File: config.mk
export PLATFORM = ihp-sg13g2
export DESIGN_NAME = stream_arb
export DESIGN_NICKNAME = d
export VERILOG_FILES = /design/src/rtl/stream_arb_pkg.sv /design/src/rtl/stream_arb_rr_pick.sv /design/src/rtl/stream_arb.sv
export SDC_FILE = /design/constraint.sdc
export NUM_CORES = 1
export LEC_CHECK = 0
export ABC_AREA = 1
export ABC_CLOCK_PERIOD_IN_PS = 1300
export BUFFER_PORTS_ARGS = -buffer_cell sg13g2_buf_2
export CAP_MARGIN = 20
export CORE_UTILIZATION = 51
export DETAILED_ROUTE_END_ITERATION = 8
export PLACE_DENSITY = 0.82
export SETUP_SLACK_MARGIN = 0.4
export SYNTH_ARGS = -nofsm -noshare
export SYNTH_HDL_FRONTEND = slang
export SYNTH_HIERARCHICAL = 1
export SYNTH_SLANG_ARGS = --single-unit
File: constraint.sdc
create_clock -name i_clk -period 1.3 [get_ports i_clk]
set_clock_uncertainty 0.15 [all_clocks]
set_input_delay 0.065 -clock i_clk [delete_from_list [all_inputs] [get_ports i_clk]]
set_output_delay 0.065 -clock i_clk [all_outputs]
set_load 0.05 [all_outputs]
File: src/rtl/stream_arb_pkg.sv
`default_nettype none
// =============================================================================
// Module   : stream_arb_pkg
// Purpose  : Shared widths and FSM encodings for the 4-channel byte arbiter.
// Revision : 1.0
// =============================================================================
package stream_arb_pkg;

    localparam int N_CH   = 4;
    localparam int DATA_W = 8;
    localparam int CH_W   = 2;

    localparam logic [0:0] ST_IDLE  = 1'b0;
    localparam logic [0:0] ST_GRANT = 1'b1;

endpackage : stream_arb_pkg
`default_nettype wire

File: src/rtl/stream_arb_rr_pick.sv
`default_nettype none
// =============================================================================
// Module   : rr_pick
// Purpose  : Round-robin search: first request at or after (last+1), wrapping.
// Revision : 1.0
// =============================================================================
module rr_pick
    import stream_arb_pkg::*;
(
    input  logic [N_CH-1:0] req,
    input  logic [CH_W-1:0] last,
    output logic [CH_W-1:0] idx,
    output logic            any
);

    // Walk from farthest to nearest so the nearest hit after 'last' wins.
    always_comb begin
        idx = '0;
        for (int i = N_CH; i >= 1; i--) begin
            if (req[last + CH_W'(i)]) begin
                idx = last + CH_W'(i);
            end
        end
        any = |req;
    end

endmodule : rr_pick
`default_nettype wire

File: src/rtl/stream_arb.sv
`default_nettype none
// =============================================================================
// Module   : stream_arb
// Purpose  : Round-robin byte-stream arbiter, bounded bursts, 1-deep output reg.
// Revision : 1.0
// =============================================================================
module stream_arb
    import stream_arb_pkg::*;
#(
    parameter int MAX_BURST = 16
)
(
    input  logic                     i_clk,
    input  logic                     i_rst,
    input  logic [N_CH*DATA_W-1:0]   i_data,
    input  logic [N_CH-1:0]          i_valid,
    output logic [N_CH-1:0]          o_ready,
    input  logic [N_CH-1:0]          i_mask,
    output logic [DATA_W-1:0]        o_data,
    output logic [CH_W-1:0]          o_chan,
    output logic                     o_valid,
    input  logic                     i_ready,
    output logic                     o_busy
);

    localparam int CNT_W = $clog2(MAX_BURST + 1);

    logic [0:0]        r_state;
    logic [CH_W-1:0]   r_grant;
    logic [CH_W-1:0]   r_last_grant;
    logic [CNT_W-1:0]  r_cnt;
    logic [DATA_W-1:0] r_data;
    logic [CH_W-1:0]   r_chan;
    logic              r_valid;

    logic [N_CH-1:0]   w_cand;
    logic [CH_W-1:0]   w_pick;
    logic              w_pick_any;
    logic              w_in_grant;
    logic              w_up_ok;
    logic              w_up_xfer;
    logic              w_dn_xfer;
    logic [CNT_W-1:0]  w_cnt_next;
    logic              w_burst_done;
    logic [DATA_W-1:0] w_gbyte;

    assign w_cand = i_valid & i_mask;

    rr_pick u_pick (
        .req  (w_cand),
        .last (r_last_grant),
        .idx  (w_pick),
        .any  (w_pick_any)
    );

    assign w_in_grant   = (r_state == ST_GRANT);
    assign w_up_ok      = w_in_grant && i_mask[r_grant] && (!r_valid || i_ready);
    assign w_up_xfer    = w_up_ok && i_valid[r_grant];
    assign w_dn_xfer    = r_valid && i_ready;
    assign w_cnt_next   = r_cnt + CNT_W'(1);
    assign w_burst_done = w_up_xfer && (w_cnt_next == CNT_W'(MAX_BURST));
    assign w_gbyte      = i_data[{r_grant, 3'b000} +: DATA_W];

    always_comb begin
        o_ready          = '0;
        o_ready[r_grant] = w_up_ok;
    end

    always_ff @(posedge i_clk or posedge i_rst) begin
        if (i_rst) begin
            r_state      <= ST_IDLE;
            r_grant      <= '0;
            r_last_grant <= CH_W'(N_CH - 1);
            r_cnt        <= '0;
        end else begin
            case (r_state)
                ST_IDLE: begin
                    if (w_pick_any) begin
                        r_grant      <= w_pick;
                        r_last_grant <= w_pick;
                        r_cnt        <= '0;
                        r_state      <= ST_GRANT;
                    end
                end
                default: begin
                    if (w_up_xfer) begin
                        r_cnt <= w_cnt_next;
                    end
                    // Any of these ends the burst; the bubble in IDLE re-arbitrates.
                    if (w_burst_done || !i_valid[r_grant] || !i_mask[r_grant]) begin
                        r_state <= ST_IDLE;
                    end
                end
            endcase
        end
    end

    // Output register drains on its own, independent of the arbitration FSM.
    always_ff @(posedge i_clk or posedge i_rst) begin
        if (i_rst) begin
            r_data  <= '0;
            r_chan  <= '0;
            r_valid <= 1'b0;
        end else if (w_up_xfer) begin
            r_data  <= w_gbyte;
            r_chan  <= r_grant;
            r_valid <= 1'b1;
        end else if (w_dn_xfer) begin
            r_valid <= 1'b0;
        end
    end

    assign o_data  = r_data;
    assign o_chan  = r_chan;
    assign o_valid = r_valid;
    assign o_busy  = w_in_grant;

endmodule : stream_arb
`default_nettype wire

==> load_flow_metrics.sql, run 1 <==
INSERT INTO impl_metrics (metric_group, metric, value, unit) VALUES
('final_layout', 'layout.area.seq', '1040', 'sq um'),
('timing', 'max-slew-margin-rel', '90.6', '%'),
('timing', 'timing.final.setup_violations', '1', ''),
('logic_synthesis', 'ys_ff_latch', '21', ''),
('timing', 'postLayoutSetupSlackWorst', '-0.00555', 'ns'),
('logic_synthesis', 'synth.cell_area', '2530', 'sq um'),
('final_layout', 'n_fill_cell', '221', ''),
('floorplanning', 'die_width', '105', 'microns'),
('final_layout', 'fin_util', '73.2', '%'),
('logic_synthesis', 'yosysUniqueCellTypes', '24', ''),
('run', 'max_cap_violations', '0', ''),
('timing', 'clock.fmax', '0.766', 'GHz'),
('floorplanning', 'die_area', '11100', 'sq um'),
('logic_synthesis', 'syn_nets', '226', ''),
('clock_network', 'htreeDepth', '2', ''),
('worst_setup_path', 'end_kind', 'flip-flop', ''),
('pwr', 'pwr_density_cell', '1020', 'nW/um^2'),
('timing', 'worst_hold_slack', '0.0255', 'ns'),
('final_layout', 'most-common-layout-cells', '61 x buf_2, 31 x nand2_1, 19 x buf_1, 17 x a22oi_1', ''),
('floorplanning', 'tapCellCount', '0', ''),
('timing', 'timing.final.max_slew_violations', '0', ''),
('pwr', 'sw_frac_of_total', '39.1', '%'),
('clock_network', 'clock-root-buffer', 'buf_4', ''),
('floorplanning', 'start_util', '53.1', '%'),
('clock_network', 'path_clk_slew', '0.04', 'ns'),
('route', 'detail_route.wirelength.metal2', '3110', 'microns'),
('final_layout', 'post_route_cells_drive_above_1_share', '42.7', '%'),
('clock_network', 'clock_sinks', '21', ''),
('route', 'detailedRoute.firstPassIterationCount', '4', ''),
('pwr', 'netSwitchingPower', '1.40', 'mW'),
('floorplanning', 'rows', '18', ''),
('route', 'dr_total_vias', '1486', ''),
('timing', 'hold_viol', '0', ''),
('placement', 'port_buffers', '58', ''),
('logic_synthesis', 'syn_inst', '183', ''),
('timing', 'totalNegativeSetupSlack', '-0.00555', 'ns'),
('global_routing', 'grt_first_pass_wirelength', '9010', 'microns'),
('global_routing', 'grt.total_usage', '7.33', '%'),
('placement', 'placedInstanceArea', '3090', 'sq um'),
('worst_setup_path', 'reg2reg_depth', '9', ''),
('final_layout', 'multi_input_comb_area', '1350', 'sq um'),
('route', 'ant_nets', '0', ''),
('placement', 'dp_hpwl', '4710', 'microns'),
('outcome', 'outcome', 'finished with violations', ''),
('logic_synthesis', 'synth-seq-area-share', '40.7', '%'),
('timing', 'fanout_violations', '0', ''),
('timing', 'grt_setup_unrepaired', 'yes', ''),
('min_path', 'hp-class', 'in2async', ''),
('worst_setup_path', 'timing.critical_path.from_type', 'flip-flop', ''),
('worst_setup_path', 'cp.arrival', '1.21', 'ns'),
('final_layout', 'post-route-cell-area', '3490', 'sq um'),
('pwr', 'p_leak', '109', 'nW'),
('route', 'initialDrtViolationCount', '68', ''),
('final_layout', 'diodes', '0', ''),
('worst_setup_path', 'worstPathRequired', '1.20', 'ns'),
('worst_setup_path', 'criticalPathCategory', 'reg2reg', ''),
('timing', 'worst-slew-pin-transition', '0.237', 'ns'),
('final_layout', 'final_common_cell', 'buf_2', ''),
('floorplanning', 'die_h', '105', 'microns'),
('placement', 'gp_congestion', '0.464', ''),
('floorplanning', 'ios', '59', ''),
('global_routing', 'vias_in_the_first_global_route', '1467', ''),
('clock_network', 'cts-root-to-sink-buffers', '2', ''),
('global_routing', 'grt_start_max_net_pins', '9', ''),
('outcome', 'violated_checks', 'setup timing', ''),
('timing', 'post-route-min-period', '1.31', 'ns'),
('final_layout', 'finalNetCount', '316', ''),
('route', 'drc_violation_count_after_routing', '0', ''),
('route', 'route.metal3.wl', '2770', 'microns'),
('global_routing', 'grt-ovfl-total', '0', ''),
('logic_synthesis', 'yosysWarningCount', '4', '');
## cell families (layout without fill, tap and decap cells)
logic type | Yosys count | after routing | synth area share, %
DFF | 21 | 21 | 40.7
xor gates and xnor gates | 5 | 5 | 2.87
and+or+nand+nor | 96 | 96 | 32.2
buffers and inverters | 23 | 114 | 8.68
AOI/OAI and AO/OA | 38 | 38 | 15.6
## through the flow
stage                     worst slack (ns)  instances  power [mW]
final                             -0.00555        274        3.57
after global placement              0.0995        249        2.92
after detailed placement            0.0735        249        2.95
after CTS                           0.0322        267        3.40
after global routing               -0.0930        274        3.77
after floorplan                      0.148        183        2.59
## path summary, 6_finish.rpt
| check | slack (ns) | to | start |
|---|---|---|---|
| max | -0.006 | o_chan[0]$_DFFE_PP0P_ | r_grant[0]$_DFFE_PP0P_ |
| min | 0.03 | r_cnt[2]$_DFFE_PP0P_ | i_rst |
| max reg2reg | -0.006 | o_chan[0]$_DFFE_PP0P_ | r_grant[0]$_DFFE_PP0P_ |
| min reg2reg | 0.14 | o_data[4]$_DFFE_PP0P_ | o_data[4]$_DFFE_PP0P_ |
| max in group asynchronous | 0.67 | r_last_grant[1]$_DFFE_PP1P_ | i_rst |
| min in group i_clk | 0.03 | o_valid$_DFFE_PP0P_ | i_ready |
## metal layers
layer / vias to the layer above / track usage (%)
Metal1: 802 / -
Metal2: 664 / 18.0
Metal3: 20 / 12.0
Metal4: 0 / 0
Metal5: - / 0
## Yosys cell counts
| cell | number | area share [%] |
|---|---|---|
| buf_8 | 1 | 0.93 |
| a21o_1 | 4 | 2.0 |
| o21ai_1 | 12 | 4.3 |
| a22oi_1 | 17 | 7.3 |
| and2_1 | 13 | 4.7 |
| dfrbpq_1 | 21 | 41 |
| nand2_2 | 10 | 4.3 |
| a21oi_1 | 4 | 1.4 |
| buf_1 | 1 | 0.29 |
| inv_4 | 3 | 1.3 |
| a21oi_2 | 1 | 0.57 |
| buf_4 | 2 | 1.1 |
| and3_1 | 1 | 0.50 |
| nand3_1 | 12 | 4.3 |
| xnor2_1 | 3 | 1.7 |
| xor2_1 | 2 | 1.1 |
| nor2_1 | 12 | 3.4 |
| nand2_1 | 36 | 10 |
| nor2b_1 | 4 | 1.4 |
| nand4_1 | 1 | 0.43 |
| nor2_2 | 4 | 1.7 |
| inv_1 | 15 | 3.2 |
| nor3_1 | 3 | 1.1 |
| buf_16 | 1 | 1.8 |
## critical path, cell delays in order, from the launching register on
cell      delay [ns]
dfrbpq_2        0.22
buf_2           0.09
buf_2           0.07
nor2_2          0.08
a22oi_1         0.08
nand2_2         0.05
nand3_1         0.10
buf_2           0.14
buf_8           0.09
o21ai_1         0.10
## layout make-up
| cell class | count | area share (%) |
|---|---|---|
| sequential | 21 | 29.7 |
| inverter | 18 | 3.90 |
| clock inverter | 3 | 0.468 |
| multi-input combinational | 139 | 38.6 |
| clock buffer | 5 | 2.08 |
| timing repair buffer | 88 | 25.2 |
## repair_timing
item	CTS	global route
endpoints found under the hold margin	1	0
resized for setup	18	15
pin swaps	13	9
setup endpoints to repair	25	25
setup buffers	10	7
## flip-flops by register name (all words and copies together) (netlist names)
name / flops
r_cnt: 5
o_busy: 1
r_last_grant: 2
o_data: 8
o_chan: 2
o_valid: 1
r_grant: 2
## power groups by stage
stage / Clock (mW) / Combinational [mW] / Sequential [mW]
global placement: 0 / 1.55 / 1.37
global route: 0.331 / 2.06 / 1.38
finish: 0.294 / 1.91 / 1.36
detailed placement: 0 / 1.57 / 1.37
floorplan: 0 / 0.990 / 1.60
CTS: 0.298 / 1.74 / 1.36
No activity file was read; power rests on OpenSTA's default activity.
==> run 2: changes to the inputs <==
--- a/config.mk
+++ b/config.mk
@@ -9,9 +9,11 @@
 export ABC_CLOCK_PERIOD_IN_PS = 1300
 export BUFFER_PORTS_ARGS = -buffer_cell sg13g2_buf_2
 export CAP_MARGIN = 20
-export CORE_UTILIZATION = 51
+export CELL_PAD_IN_SITES_DETAIL_PLACEMENT = 1
+export CELL_PAD_IN_SITES_GLOBAL_PLACEMENT = 1
+export CORE_UTILIZATION = 38
 export DETAILED_ROUTE_END_ITERATION = 8
-export PLACE_DENSITY = 0.82
+export PLACE_DENSITY_LB_ADDON = 0.1
 export SETUP_SLACK_MARGIN = 0.4
 export SYNTH_ARGS = -nofsm -noshare
 export SYNTH_HDL_FRONTEND = slang
==> run 2 against run 1 <==
The run still ends with setup timing unresolved. Utilization down 19 points. Critical path type unchanged. Combinational power about the same. Highest routed layer unchanged. Worst setup slack lost 0.018 ns.
==> load_flow_metrics.sql, run 2 (synthesized netlist as in run 1, its figures left out) <==
INSERT INTO impl_metrics (metric_group, metric, value, unit) VALUES
('worst_setup_path', 'end_kind', 'flip-flop', ''),
('worst_setup_path', 'worst_setup_path_startpoint', 'r_grant[1]$_DFFE_PP0P_', ''),
('final_layout', 'flip_flop_count_of_the_largest_register_all_copies_and_words_added', '8', ''),
('outcome', 'violated_checks', 'setup timing', ''),
('timing', 'postLayoutSetupSlackWorst', '-0.0234', 'ns'),
('route', 'detailroute.wirelength.metal4', '113', 'microns'),
('global_routing', 'vias_in_the_first_global_route', '1671', ''),
('placement', 'dp_hpwl', '5410', 'microns'),
('clock_network', 'path_clk_slew', '0.05', 'ns'),
('final_layout', 'finalNetCount', '316', ''),
('pwr', 'p_leak', '177', 'nW'),
('pwr', 'vdd_drop_max', '7.58', 'mV'),
('timing', 'hold_viol', '0', ''),
('timing', 'clock.fmax', '0.756', 'GHz'),
('floorplanning', 'rows', '21', ''),
('timing', 'max-slew-margin-rel', '90.8', '%'),
('final_layout', 'most-common-layout-cells', '62 x buf_2, 28 x nand2_1, 18 x nand2_2, 18 x buf_1, 17 x a22oi_1', ''),
('route', 'routedWlPerCell', '24.5', 'microns'),
('final_layout', 'final_cell_count_no_fill', '274', ''),
('clock_network', 'cts-root-to-sink-buffers', '2', ''),
('clock_network', 'htreeDepth', '2', ''),
('timing', 'fanout_violations', '0', ''),
('final_layout', 'fin_util', '54.0', '%'),
('route', 'route.metal3.wl', '2820', 'microns'),
('timing', 'post-route-min-period', '1.32', 'ns'),
('final_layout', 'post_route_cells_drive_above_1_share', '43.1', '%'),
('route', 'detail_route.wirelength.metal2', '3780', 'microns'),
('timing', 'worst-slew-pin-transition', '0.230', 'ns'),
('timing', 'timing.final.setup_violations', '2', ''),
('final_layout', 'growth_of_design_area_from_synthesis_to_finish', '37.3', '%'),
('clock_network', 'insertion_delay_to_the_later_sink_of_the_worst_skew_pair', '0.19', 'ns'),
('route', 'detailedRoute.firstPassIterationCount', '4', ''),
('floorplanning', 'ios', '59', ''),
('run', 'max_cap_violations', '0', ''),
('floorplanning', 'die_area', '13600', 'sq um'),
('clock_network', 'clock-root-buffer', 'buf_4', ''),
('route', 'ant_nets', '0', ''),
('worst_setup_path', 'path_cells', 'nand3_1, nand2_2, nor2_2, nor2b_1, buf_1, buf_2, buf_2, buf_2, nand2_2, buf_1, nand2_2', ''),
('global_routing', 'grt-ovfl-total', '0', ''),
('worst_setup_path', 'cp.arrival', '1.25', 'ns'),
('floorplanning', 'tapCellCount', '0', ''),
('worst_setup_path', 'critical_path_peak_fanout', '6', ''),
('worst_setup_path', 'reg2reg_from', 'r_grant[1]$_DFFE_PP0P_', ''),
('worst_setup_path', 'worst_path_max_delay_cell', 'dfrbpq_2', ''),
('route', 'top_layer_used', 'Metal4', ''),
('route', 'initialDrtViolationCount', '72', ''),
('route', 'detail_route.vias_per_cell', '5.64', ''),
('timing', 'min_period_over_period', '102', '%'),
('final_layout', 'final_common_cell', 'buf_2', ''),
('placement', 'place.detailed.instances', '252', ''),
('floorplanning', 'start_util', '39.3', '%'),
('timing', 'timing.final.max_slew_violations', '0', ''),
('timing', 'totalNegativeSetupSlack', '-0.0304', 'ns'),
('final_layout', 'diodes', '0', ''),
('clock_network', 'clock_sinks', '21', ''),
('pwr', 'total_power', '3.57', 'mW'),
('global_routing', 'grt_first_pass_wirelength', '10700', 'microns'),
('worst_setup_path', 'crit_path_max_incr_delay', '0.24', 'ns'),
('outcome', 'outcome', 'finished with violations', ''),
('pwr', 'pwr_density_cell', '1030', 'nW/um^2'),
('floorplanning', 'die_h', '117', 'microns'),
('clock_network', 'tritoncts', 'done', ''),
('route', 'dr_total_vias', '1545', ''),
('min_path', 'hp-class', 'in2reg', ''),
('floorplanning', 'die_width', '117', 'microns'),
('floorplanning', 'core', '6440', 'sq um'),
('placement', 'gp_congestion', '0.568', ''),
('route', 'drc_violation_count_after_routing', '0', ''),
('global_routing', 'number_of_antenna_violations_at_the_first_check_in_global_routing', '0', ''),
('timing', 'grt_setup_unrepaired', 'yes', ''),
('min_path', 'worst_hold_startpoint', 'i_ready', ''),
('clock_network', 'cts_inserted_buffers', '5', ''),
('placement', 'pre_cts_ws', '-0.0634', 'ns'),
('worst_setup_path', 'timing.critical_path.from_type', 'flip-flop', ''),
('global_routing', 'grt.total_usage', '7.00', '%'),
('placement', 'port_buffers', '58', ''),
('global_routing', 'grt_start_max_net_pins', '9', ''),
('worst_setup_path', 'criticalPathCategory', 'reg2reg', ''),
('worst_setup_path', 'worstPathRequired', '1.22', 'ns'),
('route', 'finalWirelength', '6710', 'microns');
-- run 2: cell count changes in the layout (fill, tap and decap cells not counted), moves of 3 or more --
cell     before  now
nand2_1      31   28
nor2_2       10    7
nand2_2      15   18
nor2_1        6    9
-- run 2: where the power goes --
part	total, mW	internal (mW)	switching, mW
logic	1.90	0.770	1.13
clock network	0.307	0.149	0.158
registers	1.36	1.23	0.127
total	3.57	2.15	1.41
-- run 2: cell type report --
type,instances,area [sq um]
Fill cell,490,2960
Multi-Input combinational cell,139,1340
Sequential cell,21,1040
Timing Repair Buffer,88,882
Inverter,18,125
Clock buffer,5,72.6
Clock inverter,3,16.3
-- run 2: what timing repair did --
item | CTS | global route
endpoints found under the setup margin | 25 | 25
pin swaps | 14 | 12
gates resized for setup | 27 | 9
cloned | 0 | 0
hold buffers | 0 | 0
setup buffers | 10 | 4
-- run 2: worst max-delay path: cells and delay by family (launching register included) --
family | cells | cell delay, ns
buffers and inverters | 5 | 0.41
flip-flops | 1 | 0.24
AND/OR/NAND/NOR | 6 | 0.41
-- run 2: final timing paths --
path	cells after the start	slack [ns]	endpoint
hold / removal	4	0.005	o_valid$_DFFE_PP0P_
min in group asynchronous	2	0.03	o_data[0]$_DFFE_PP0P_
setup reg to reg	11	-0.02	o_valid$_DFFE_PP0P_
max in group asynchronous	3	0.66	r_cnt[2]$_DFFE_PP0P_
hold reg to reg	2	0.14	o_data[2]$_DFFE_PP0P_
setup / recovery	11	-0.02	o_valid$_DFFE_PP0P_
-- run 2: metrics by stage --
stage | hold slack (ns) | area [sq um]
after floorplan | 0.0794 | 2570
after global placement | 0.128 | 3110
after detailed placement | 0.135 | 3110
after CTS | 0.000340 | 3420
after global routing | 0.00826 | 3480
final | 0.00478 | 3480
-- run 2: metal layers --
metal / GRT usage, % / vias up
Metal2: 18.6 / 721
Metal4: 0.281 / 0
Metal3: 10.3 / 18
Metal5: 0 / -
Metal1: - / 806
